### config.mk
export PLATFORM = asap7
export DESIGN_NAME = unified_mem_arbiter
export DESIGN_NICKNAME = d
export VERILOG_FILES = /design/src/rtl/unified_mem_arbiter.sv
export SDC_FILE = /design/constraint.sdc
export NUM_CORES = 1
export LEC_CHECK = 0
export ABC_AREA = 1
export BUFFER_PORTS_ARGS = -buffer_cell BUFx2_ASAP7_75t_R
export CORE_MARGIN = 1
export CORE_UTILIZATION = 35
export CORNER = TC
export DETAILED_ROUTE_END_ITERATION = 10
export HOLD_SLACK_MARGIN = 10.0
export MAX_ROUTING_LAYER = M5
export SLEW_MARGIN = 20
export SYNTH_ARGS = -nofsm -noshare
export SYNTH_HDL_FRONTEND = slang
export SYNTH_SLANG_ARGS = --single-unit
### constraint.sdc
# times in ps, capacitances in fF
create_clock -name clk -period 280 [get_ports clk]
set_clock_uncertainty 15 [all_clocks]
set_input_delay 56 -clock clk [delete_from_list [all_inputs] [get_ports clk]]
set_output_delay 56 -clock clk [all_outputs]
set_load 0.5 [all_outputs]
### src/rtl/unified_mem_arbiter.sv
// unified_mem_arbiter: shares one single-ported instruction/data memory
// between instruction fetch (IF) and load/store (MEM) of the RV32 pipeline.
// Each access is latched at grant and held until ram_ready. A one-cycle
// RESP state follows, during which the pipeline is released. Ties alternate
// between fetch and data so that neither requester starves.
// Optional build macro: ARB_PERF_CNT_EN adds saturating stall-cycle counters
// (perf_data_wait, perf_fetch_wait).
module unified_mem_arbiter #(
  parameter int ADDR_W = 32,
  parameter int DATA_W = 32
) (
  input  logic              clk,
  input  logic              rst,
  input  logic              if_req,
  input  logic [ADDR_W-1:0] if_addr,
  input  logic              dm_rd,
  input  logic              dm_wr,
  input  logic [ADDR_W-1:0] dm_addr,
  input  logic [DATA_W-1:0] dm_wdata,
  input  logic [DATA_W-1:0] ram_rdata,
  input  logic              ram_ready,
  output logic              ram_en,
  output logic              ram_we,
  output logic [ADDR_W-1:0] ram_addr,
  output logic [DATA_W-1:0] ram_wdata,
  output logic [DATA_W-1:0] if_instr,
  output logic              if_valid,
  output logic [DATA_W-1:0] dm_rdata,
  output logic              dm_done,
  output logic              pc_stall,
`ifdef ARB_PERF_CNT_EN
  output logic [31:0]       perf_data_wait,
  output logic [31:0]       perf_fetch_wait,
`endif
  output logic              pipe_stall
);

  typedef enum logic [1:0] {IDLE, FETCH, DATA, RESP} state_t;

  localparam logic GRANT_FETCH = 1'b0;
  localparam logic GRANT_DATA  = 1'b1;

  state_t              r_state;
  state_t              w_state_nxt;
  logic                r_served;
  logic                r_last_grant;
  logic [ADDR_W-1:0]   r_addr_q;
  logic [DATA_W-1:0]   r_wdata_q;
  logic                r_we_q;
  logic [DATA_W-1:0]   r_if_instr;
  logic [DATA_W-1:0]   r_dm_rdata;

  logic                w_dm_req;
  logic                w_grant_data;
  logic                w_grant_fetch;
  logic                w_in_access;
  logic                w_pipe_stall;
  logic                w_pc_stall;

  assign w_dm_req    = dm_rd | dm_wr;
  assign w_in_access = (r_state == FETCH) || (r_state == DATA);

  // Next-state selection and grant decision made only from IDLE
  always_comb begin
    w_state_nxt   = r_state;
    w_grant_data  = 1'b0;
    w_grant_fetch = 1'b0;
    unique case (r_state)
      IDLE: begin
        if (w_dm_req && (r_last_grant == GRANT_FETCH || !if_req)) begin
          w_grant_data = 1'b1;
          w_state_nxt  = DATA;
        end else if (if_req) begin
          w_grant_fetch = 1'b1;
          w_state_nxt   = FETCH;
        end
      end
      FETCH, DATA: begin
        if (ram_ready) w_state_nxt = RESP;
      end
      RESP:    w_state_nxt = IDLE;
      default: w_state_nxt = IDLE;
    endcase
  end

  // State, access latch and result capture registers
  always_ff @(posedge clk) begin
    if (rst) begin
      r_state      <= IDLE;
      r_served     <= 1'b0;
      r_last_grant <= GRANT_FETCH;
      r_addr_q     <= '0;
      r_wdata_q    <= '0;
      r_we_q       <= 1'b0;
      r_if_instr   <= '0;
      r_dm_rdata   <= '0;
    end else begin
      r_state <= w_state_nxt;
      if (w_grant_data) begin
        r_addr_q     <= dm_addr;
        r_wdata_q    <= dm_wdata;
        r_we_q       <= dm_wr;
        r_last_grant <= GRANT_DATA;
      end else if (w_grant_fetch) begin
        r_addr_q     <= if_addr;
        r_we_q       <= 1'b0;
        r_last_grant <= GRANT_FETCH;
      end
      if (r_state == FETCH && ram_ready) begin
        r_if_instr <= ram_rdata;
        r_served   <= 1'b0;
      end
      if (r_state == DATA && ram_ready) begin
        if (!r_we_q) r_dm_rdata <= ram_rdata;
        r_served <= 1'b1;
      end
    end
  end

  // Stalls release in the completion cycle so each request is served once
  always_comb begin
    w_pipe_stall = w_dm_req & ~(r_state == RESP && r_served);
    w_pc_stall   = w_pipe_stall | (if_req & ~(r_state == RESP && !r_served));
  end

  // Outputs are held at zero while reset is asserted
  always_comb begin
    ram_en     = ~rst & w_in_access;
    ram_we     = ~rst & r_we_q & (r_state == DATA);
    ram_addr   = rst ? '0 : r_addr_q;
    ram_wdata  = rst ? '0 : r_wdata_q;
    if_instr   = rst ? '0 : r_if_instr;
    dm_rdata   = rst ? '0 : r_dm_rdata;
    if_valid   = ~rst & (r_state == RESP) & ~r_served;
    dm_done    = ~rst & (r_state == RESP) & r_served;
    pipe_stall = ~rst & w_pipe_stall;
    pc_stall   = ~rst & w_pc_stall;
  end

`ifdef ARB_PERF_CNT_EN
  logic [31:0] r_perf_data_wait;
  logic [31:0] r_perf_fetch_wait;

  function automatic logic [31:0] sat_inc(input logic [31:0] v);
    return (v == 32'hFFFF_FFFF) ? v : v + 32'd1;
  endfunction

  // Stall-cycle counters, saturating at all ones
  always_ff @(posedge clk) begin
    if (rst) begin
      r_perf_data_wait  <= '0;
      r_perf_fetch_wait <= '0;
    end else begin
      if (w_pipe_stall) r_perf_data_wait <= sat_inc(r_perf_data_wait);
      if (w_pc_stall && !w_pipe_stall) r_perf_fetch_wait <= sat_inc(r_perf_fetch_wait);
    end
  end

  assign perf_data_wait  = r_perf_data_wait;
  assign perf_fetch_wait = r_perf_fetch_wait;
`endif

endmodule
==> flow_summary.json, run 1 <==
{
  "final_cell_mix": "BUFx2 (559), OAI21x1 (164), NOR2x1 (163)",
  "viasPerCell": 6.21,
  "dr.first_iter.drc_count": 115,
  "utilization_pct": 58.9,
  "grt_max_degree": 77,
  "io_pins": 268,
  "critPathKind": "register to output port",
  "ys_types": 23,
  "slew_headroom_pct": 43.6,
  "hold_path_class": "primary input to register",
  "p_per_area_nw_per_um2": 19100,
  "wl_m3_um": 1350,
  "critPathRequiredTime_ps": 209,
  "drive_gt1_share_pct": 56.1,
  "clock_path_buffers": 2,
  "period_needed_ps": 335,
  "final_common_cell": "BUFx2",
  "die_x_um": 18.5,
  "dr_total_vias": 8946,
  "initial_core_util_pct": 35.8,
  "synth_seq_area_share_pct": 40.6,
  "synthesis.area_sq_um": 95.5,
  "tightest_slew_ps": 181,
  "coreArea_sq_um": 267,
  "clockRootBuffer": "BUFx4",
  "clk_pin_slew_worst_paths_ps": 18,
  "syn-mean-instance-area_sq_um": 0.138,
  "power_mw": 3.00,
  "cp_max_fo": 3,
  "clock_latency_ps": 83,
  "peakVddDrop_mv": 6.63,
  "fin_ws_ps": -55.1,
  "ff2ff_path_depth": 10,
  "ant_nets": 0,
  "hold_violations": 0,
  "post-route-period-util_pct": 120,
  "dieHeight_um": 18.5,
  "rows": 60,
  "cts.sinks": 133,
  "end_kind": "output port",
  "yosysWarnings": 1,
  "rsz0062_at_grt": "yes",
  "first_pass_iters": 4,
  "routabilityCongestion": 0.578,
  "cts_tree": "done",
  "syn-num-nets": 828,
  "dp.cells": 1046,
  "place_hpwl_um": 1690,
  "grt-ovfl-total": 0,
  "syn_inst": 694,
  "critical_path.startpoint_type": "register",
  "yosysTopAreaCellShare_pct": 40.6,
  "areaGrowthSynthToFinish_pct": 64.6,
  "fin_setup_tns_ps": -1100,
  "wl_m4_um": 303,
  "die_area_sq_um": 343,
  "finalNetCount": 1442,
  "violations": "setup timing",
  "hold_path_depth": 5,
  "io_buffer_count": 267,
  "status": "complete, but fails checks",
  "maxSlewViolCount": 0,
  "grt_pass1_wl_um": 3890,
  "grt_pass1_vias": 7910,
  "diodes": 0,
  "cp.arrival_ps": 264,
  "wl_m2_um": 1060,
  "gr-usage-all-layers_pct": 11.2,
  "p_leak_nw": 153,
  "setup_viol": 97,
  "cts_max_level": 4,
  "final_cell_area_sq_um": 157,
  "cts_buffers": 17,
  "drc_errors": 0,
  "synth_top_cell_by_area": "DFFHQNx1",
  "synth.area.top_cells": "DFFHQNx1 (41%), OAI21x1 (20%), NOR2x1 (15%), AOI21x1 (12%), OA21x2 (3.5%)",
  "top_layer_used": "M5",
  "cap_violations": 0,
  "layout.cells.non_filler": 1441,
  "drt_wl_total_um": 2850,
  "drt-wirelength-per-cell_um": 1.98,
  "dpl_cell_area_sq_um": 118,
  "ys_ff_latch": 133,
  "fmax_ghz": 2.98
}
synthesized netlist by cell type:
library cell and number:
NOR2x1 165, OAI21x1 164, DFFHQNx1 133, AOI21x1 99, BUFx2 43, OA21x2 33, BUFx3 17, INVx1 10
NAND2x1 8, AND2x2 4, OR3x1 3, AND3x1 2, AO21x1 2, NAND2x2 2, AND4x1 1, AOI211x1 1
BUFx4 1, BUFx5 1, BUFx6f 1, INVx2 1, NAND3x2 1, NOR2x2 1, OR4x1 1
kinds of logic (layout without fill, tap and decap cells):
logic type | count (synthesis) | in the layout | share of synthesized area, %
simple gates | 188 | 188 | 17.6
buf+inv | 74 | 701 | 5.74
compound gates | 299 | 299 | 36.0
flops | 133 | 133 | 40.6
layer usage:
layer  GRT usage [%]  vias up
M1                 -     3556
M2              18.8     4697
M3              16.4      544
M4              4.40      149
M5              2.82        0
M6                 -        0
M7                 -        -
where the power goes:
part / total [mW] / leakage [nW] / switching, mW / internal (mW)
sequential: 0.987 / 29.9 / 0.120 / 0.868
clock: 0.609 / 7.86 / 0.260 / 0.349
combinational: 1.40 / 116 / 0.672 / 0.732
total: 3.00 / 153 / 1.05 / 1.95
worst paths after layout:
check / start / to / slack (ps)
setup / recovery: r_state[1] / pc_stall / -55
hold / removal: dm_wdata[20] / r_wdata_q[20] / 13
setup reg to reg: r_state[0] / r_dm_rdata[18] / -19
hold reg to reg: r_wdata_q[0] / r_wdata_q[0] / 40
flip-flops by register name, indices dropped and copies added, names as in the netlist:
signal        count
r_addr_q         32
r_dm_rdata       32
r_we_q            1
r_wdata_q        32
r_if_instr       32
r_served          1
r_last_grant      1
r_state           2
critical path, cell delays in order (launching register included):
cell and delay, ps:
DFFHQNx1 57, BUFx3 24, NOR2x2 13, AND2x2 22, OR3x1 34, NAND2x1 14, BUFx3 17
final cells by class:
cell class                 count  area [sq um]
sequential                   133          38.8
inverter                      11         0.612
fill                        1282           110
timing repair buffer         658          56.9
clock buffer                  21          4.39
multi-input combinational    487          51.5
clock inverter                11          1.46
tap                          120          3.50
what timing repair did:
| item | 4_1_cts | 5_1_grt |
|---|---|---|
| hold buffers | 219 | 81 |
| setup buffers | 7 | 34 |
| cloned | 0 | 25 |
| setup endpoints to repair | 6 | 121 |
| pin swaps | 1 | 44 |
| hold endpoints to repair | 131 | 50 |
| resized for setup | 19 | 70 |
through the flow:
step	worst slack [ps]	hold slack [ps]
2_1_floorplan	-2.31	38.4
3_3_place_gp	5.50	39.6
3_5_place_dp	2.46	40.1
4_1_cts	-58.7	-21.4
5_1_grt	-66.8	11.1
6_report	-55.1	12.8
Note: power is estimated with default switching activity, not from simulation.
==> run 2: changes to the inputs <==
- CAP_MARGIN: default -> 30
- GPL_TIMING_DRIVEN: default -> 0
==> run 2 against run 1 <==
Non-clock buffer count grew 15. Final area grew 1.3%. Hold slack lost 0.75 ps. Combinational power grew 4%. Cell count grew 0.97%. Worst setup slack gained 7.0 ps. Clock power grew 9.5%. Register-to-register slack lost 8 ps. Routed wire length grew 0.56%. Sequential cell count is the same. Largest power group unchanged. The flow still finishes with violations (setup timing). Sequential share of layout area shrank 0.33 points. Sequential power is essentially flat.
==> flow_summary.json, run 2 (synthesis gave the netlist of run 1 again) <==
{
  "drive_gt1_share_pct": 56.9,
  "die_x_um": 18.5,
  "dieHeight_um": 18.5,
  "p_leak_nw": 151,
  "power_mw": 3.11,
  "dr_total_vias": 8814,
  "hold_path_class": "primary input to register",
  "fmax_ghz": 3.05,
  "rsz0062_at_grt": "yes",
  "final_cell_area_sq_um": 159,
  "path_buf_inv": 1,
  "violations": "setup timing",
  "fin_setup_tns_ps": -1374,
  "cts.sinks": 133,
  "io_pins": 268,
  "maxSlewViolCount": 0,
  "cpLargestDelayFamily": "simple AND/OR/NAND/NOR gates",
  "clock_latency_ps": 84,
  "diodes": 0,
  "finalNetCount": 1457,
  "cap_violations": 0,
  "setup_viol": 69,
  "status": "complete, but fails checks",
  "final_cell_mix": "BUFx2 (566), OAI21x1 (164), NOR2x1 (158)",
  "cpMaxStageDelayCell": "DFFHQNx2",
  "cpPeakStageDelay_ps": 67,
  "final_common_cell": "BUFx2",
  "end_kind": "output port",
  "drc_errors": 0,
  "grt_pass1_wl_um": 4240,
  "cts_buffers": 17,
  "hold_violations": 0,
  "first_pass_iters": 4,
  "die_area_sq_um": 343,
  "drt_wl_total_um": 2870,
  "slew_headroom_pct": 78.4,
  "critPathRequiredTime_ps": 209,
  "clockRootBuffer": "BUFx4",
  "place_hpwl_um": 1970,
  "tightest_slew_ps": 69.2,
  "whs_ps": 12.1,
  "worstPathCellList": "NOR2x2 > AND2x2 > OR3x1 > NAND2x1 > BUFx3",
  "grt_pass1_vias": 8320,
  "clk_pin_slew_worst_paths_ps": 17,
  "cts_tree": "done",
  "gr-usage-all-layers_pct": 12.5,
  "coreArea_sq_um": 267,
  "clock_path_buffers": 2,
  "cp.arrival_ps": 257,
  "io_buffer_count": 266,
  "cts_max_level": 4,
  "post-route-period-util_pct": 117,
  "cp_max_fo": 4,
  "viasPerCell": 6.06,
  "initial_core_util_pct": 35.8,
  "pre_cts_slack_ps": -68.6,
  "dpl_cell_area_sq_um": 118,
  "fin_ws_ps": -48.1,
  "drt-wirelength-per-cell_um": 1.97,
  "ant_nets": 0,
  "p_per_area_nw_per_um2": 19500,
  "grt_max_degree": 17,
  "routabilityCongestion": 0.577,
  "critPathKind": "register to output port",
  "grt-ovfl-total": 0,
  "period_needed_ps": 328,
  "rows": 60,
  "peakVddDrop_mv": 7.01,
  "dr.first_iter.drc_count": 117,
  "critical_path.startpoint_type": "register",
  "areaGrowthSynthToFinish_pct": 66.8
}
==> run 2: cell count changes in the layout (fill, tap and decap cells not counted), moves of 3 or more <==
cell / before / now
BUFx12f: 15 / 28
BUFx2: 559 / 566
BUFx16f: 6 / 0
BUFx6f: 28 / 33
NOR2x1: 163 / 158
NOR2x2: 3 / 8
INVx3: 7 / 3
BUFx24: 6 / 3
BUFx4f: 3 / 6
NAND2x1: 6 / 3
NAND2x2: 4 / 7
==> run 2: layout make-up <==
type | instances | area [sq um]
plain buffers | 58 | 8.75
clock buffers | 23 | 5.16
clock inverters | 8 | 1.47
fillers | 1345 | 108
inverters | 11 | 0.569
multi-input cells | 487 | 52.0
flip-flops and latches | 133 | 38.8
well taps | 120 | 3.50
repair buffers | 615 | 49.0
==> run 2: layer usage <==
metal | wire length, um | vias up | part of all wire, % | global-route usage, %
M5 | 116 | 0 | 4.0 | 2.71
M2 | 1110 | 4601 | 39 | 21.1
M6 | 0 | 0 | 0 | -
M1 | - | 3585 | - | -
M4 | 264 | 144 | 9.2 | 4.18
M7 | 0 | - | 0 | -
M3 | 1370 | 484 | 48 | 18.8
==> run 2: worst register-to-register path, stage delays in order, from the launching register on <==
cell and delay, ps:
DFFHQNx2 70, BUFx6f 27, NAND2x2 15, BUFx3 21, BUFx6f 17, INVx5 8
NAND3x2 29, BUFx6f 29, BUFx6f 20, BUFx12f 18, OAI21x1 11, OAI21x1 13
==> run 2: power by group <==
part | internal [mW] | switching [mW] | total [mW]
combinational | 0.759 | 0.692 | 1.45
clock | 0.407 | 0.259 | 0.667
sequential | 0.867 | 0.120 | 0.988
total | 2.03 | 1.07 | 3.11
==> run 2: metrics by stage <==
| step | cells | utilization [%] |
|---|---|---|
| 2_1_floorplan | 694 | - |
| 3_3_place_gp | 1080 | 44.4 |
| 3_5_place_dp | 1080 | 44.4 |
| 4_1_cts | 1372 | 55.5 |
| 5_1_grt | 1455 | 59.7 |
| 6_report | 1455 | 59.7 |
==> run 2: repair_timing <==
item,4_1_cts,5_1_grt
pin swaps,4,44
gates resized for setup,113,85
hold buffers,230,61
endpoints found under the setup margin,186,223
endpoints found under the hold margin,131,38
cloned,5,8
setup buffers,28,19
==> run 2: path summary, 6_finish.rpt <==
path	endpoint	slack, ps	cells past startpoint	startpoint
min	r_wdata_q[16]	12	5	dm_wdata[16]
max	pc_stall	-48	5	r_state[1]
min reg2reg	r_wdata_q[0]	39	1	r_wdata_q[0]
max reg2reg	r_addr_q[5]	-27	11	r_state[1]
==> run 3: changes to the inputs <==
- MAX_ROUTING_LAYER: M5 -> default
==> run 3 against run 2 <==
The flow still finishes with violations (setup timing). First-iteration DRC count is 14% lower. Combinational power about the same. Utilization down 0.14 points. Power down 0.37%. Routed wire length rose by 0.38%. Final area decreased by 0.24%. Sequential power about the same. Critical path depth unchanged. Non-clock buffer count shrank 7. Register-to-register slack got worse by 3 ps. Critical path type unchanged. Critical endpoint unchanged.
==> flow_summary.json, run 3 (synthesis gave the netlist of run 1 again) <==
{
  "finalNetCount": 1450,
  "hold_violations": 0,
  "initial_core_util_pct": 35.8,
  "cp_max_fo": 4,
  "cts_buffers": 17,
  "viasPerCell": 6.15,
  "diodes": 0,
  "io_pins": 268,
  "peakVddDrop_mv": 7.02,
  "startpoint": "r_state[1]",
  "drt_wl_total_um": 2880,
  "power.share.clock_pct": 21.6,
  "areaGrowthSynthToFinish_pct": 66.4,
  "r2r-start": "r_state[1]",
  "post-route-period-util_pct": 117,
  "rows": 60,
  "fin_ws_ps": -48.6,
  "nFillCells": 1340,
  "critPathRequiredTime_ps": 209,
  "period_needed_ps": 329,
  "grt-ovfl-total": 0,
  "drive_gt1_share_pct": 57.1,
  "place_hpwl_um": 1970,
  "clock_latency_ps": 84,
  "p_leak_nw": 151,
  "ant_nets": 0,
  "p_per_area_nw_per_um2": 19500,
  "slew_headroom_pct": 78.5,
  "grt_max_degree": 17,
  "final_common_cell": "BUFx2",
  "switching_share_pct": 34.7,
  "clockRootBuffer": "BUFx4",
  "setup_viol": 69,
  "die_x_um": 18.5,
  "io_buffer_count": 266,
  "hold_path_class": "primary input to register",
  "routabilityCongestion": 0.539,
  "cts_max_level": 4,
  "dr_total_vias": 8906,
  "maxSlewViolCount": 0,
  "clock_path_buffers": 2,
  "layout.cells.non_filler": 1448,
  "cp.arrival_ps": 258,
  "drc_errors": 0,
  "die_area_sq_um": 343,
  "power_mw": 3.09,
  "rsz0062_at_grt": "yes",
  "gr-usage-all-layers_pct": 9.56,
  "cap_violations": 0,
  "whs_ps": 11.8,
  "dp.cells": 1080,
  "drt-wirelength-per-cell_um": 1.99,
  "status": "complete, but fails checks",
  "clk_pin_slew_worst_paths_ps": 17,
  "grt_pass1_wl_um": 4230,
  "cts_tree": "done",
  "cts.sinks": 133,
  "seqPwrFrac_pct": 31.9,
  "grt_pass1_vias": 8347,
  "violations": "setup timing",
  "dr.first_iter.drc_count": 101,
  "dieHeight_um": 18.5,
  "p_sw_mw": 1.07,
  "comb_power_share_pct": 46.5,
  "final_cell_mix": "BUFx2 (562), OAI21x1 (164), NOR2x1 (153)",
  "first_pass_iters": 4,
  "end_kind": "output port",
  "fmax_ghz": 3.04,
  "critical_path.startpoint_type": "register",
  "hold_start": "dm_wdata[16]",
  "coreArea_sq_um": 267,
  "tightest_slew_ps": 68.8,
  "critPathKind": "register to output port",
  "intPower_mw": 2.02
}
[run 3: cell types whose count changed in the layout (fill, tap and decap cells not counted)]
| cell | change |
|---|---|
| NOR2x1 | -5 |
| NOR2x2 | +5 |
| BUFx2 | -4 |
| BUFx4f | -2 |
| BUFx6f | -1 |
[run 3: through the flow]
stage	util, %	cell area, sq um	TNS [ps]	setup WS (ps)
after global routing	59.6	159	-1951	-57.9
final	59.6	159	-1428	-48.6
after detailed placement	44.4	118	-6396	-68.6
after CTS	55.5	148	-998	-50.3
after floorplan	-	95.5	-184	-2.31
after global placement	44.4	118	-6317	-69.4
[run 3: layout make-up]
cell class	instances	area, sq um	share of cell area, %
multi-input cells	487	52.3	32.9
repair buffers	608	48.4	30.4
well taps	120	3.50	2.20
flip-flops and latches	133	38.8	24.4
plain buffers	58	8.75	5.50
clock inverters	8	1.47	0.927
inverters	11	0.569	0.358
clock buffers	23	5.16	3.25
[run 3: power groups by stage]
stage	combinational, mW	sequential, mW	clock (mW)
after floorplan	0.714	0.996	0
after global placement	0.935	1.00	0
after detailed placement	0.935	1.01	0
after CTS	1.22	0.986	0.673
after global routing	1.50	0.996	0.691
final	1.44	0.988	0.668
[run 3: timing repair]
action | 4_1_cts | 5_1_grt
pin swaps | 4 | 47
cloned | 5 | 7
hold endpoints to repair | 131 | 33
setup endpoints to repair | 186 | 223
setup buffers | 28 | 17
resized for setup | 113 | 87
hold buffers | 230 | 57
[run 3: metal layers]
metal / wire length (um) / global-route usage [%] / up-vias
M1: - / - / 3571
M2: 1060 / 20.7 / 4660
M3: 1380 / 18.6 / 528
M4: 305 / 4.58 / 147
M5: 129 / 3.08 / 0
M6: 0 / 0 / 0
M7: 0 / 0 / -
[run 3: final timing paths]
check | endpoint | slack (ps) | cells after the start
hold reg to reg | r_wdata_q[0] | 39 | 1
hold / removal | r_wdata_q[16] | 12 | 5
setup / recovery | pc_stall | -49 | 5
setup reg to reg | r_addr_q[8] | -30 | 11
[run 3: worst max-delay path, cell delays in order (launching register included)]
cell and delay (ps):
DFFHQNx2 67, NOR2x2 19, AND2x2 24, OR3x1 32, NAND2x1 14, BUFx3 18
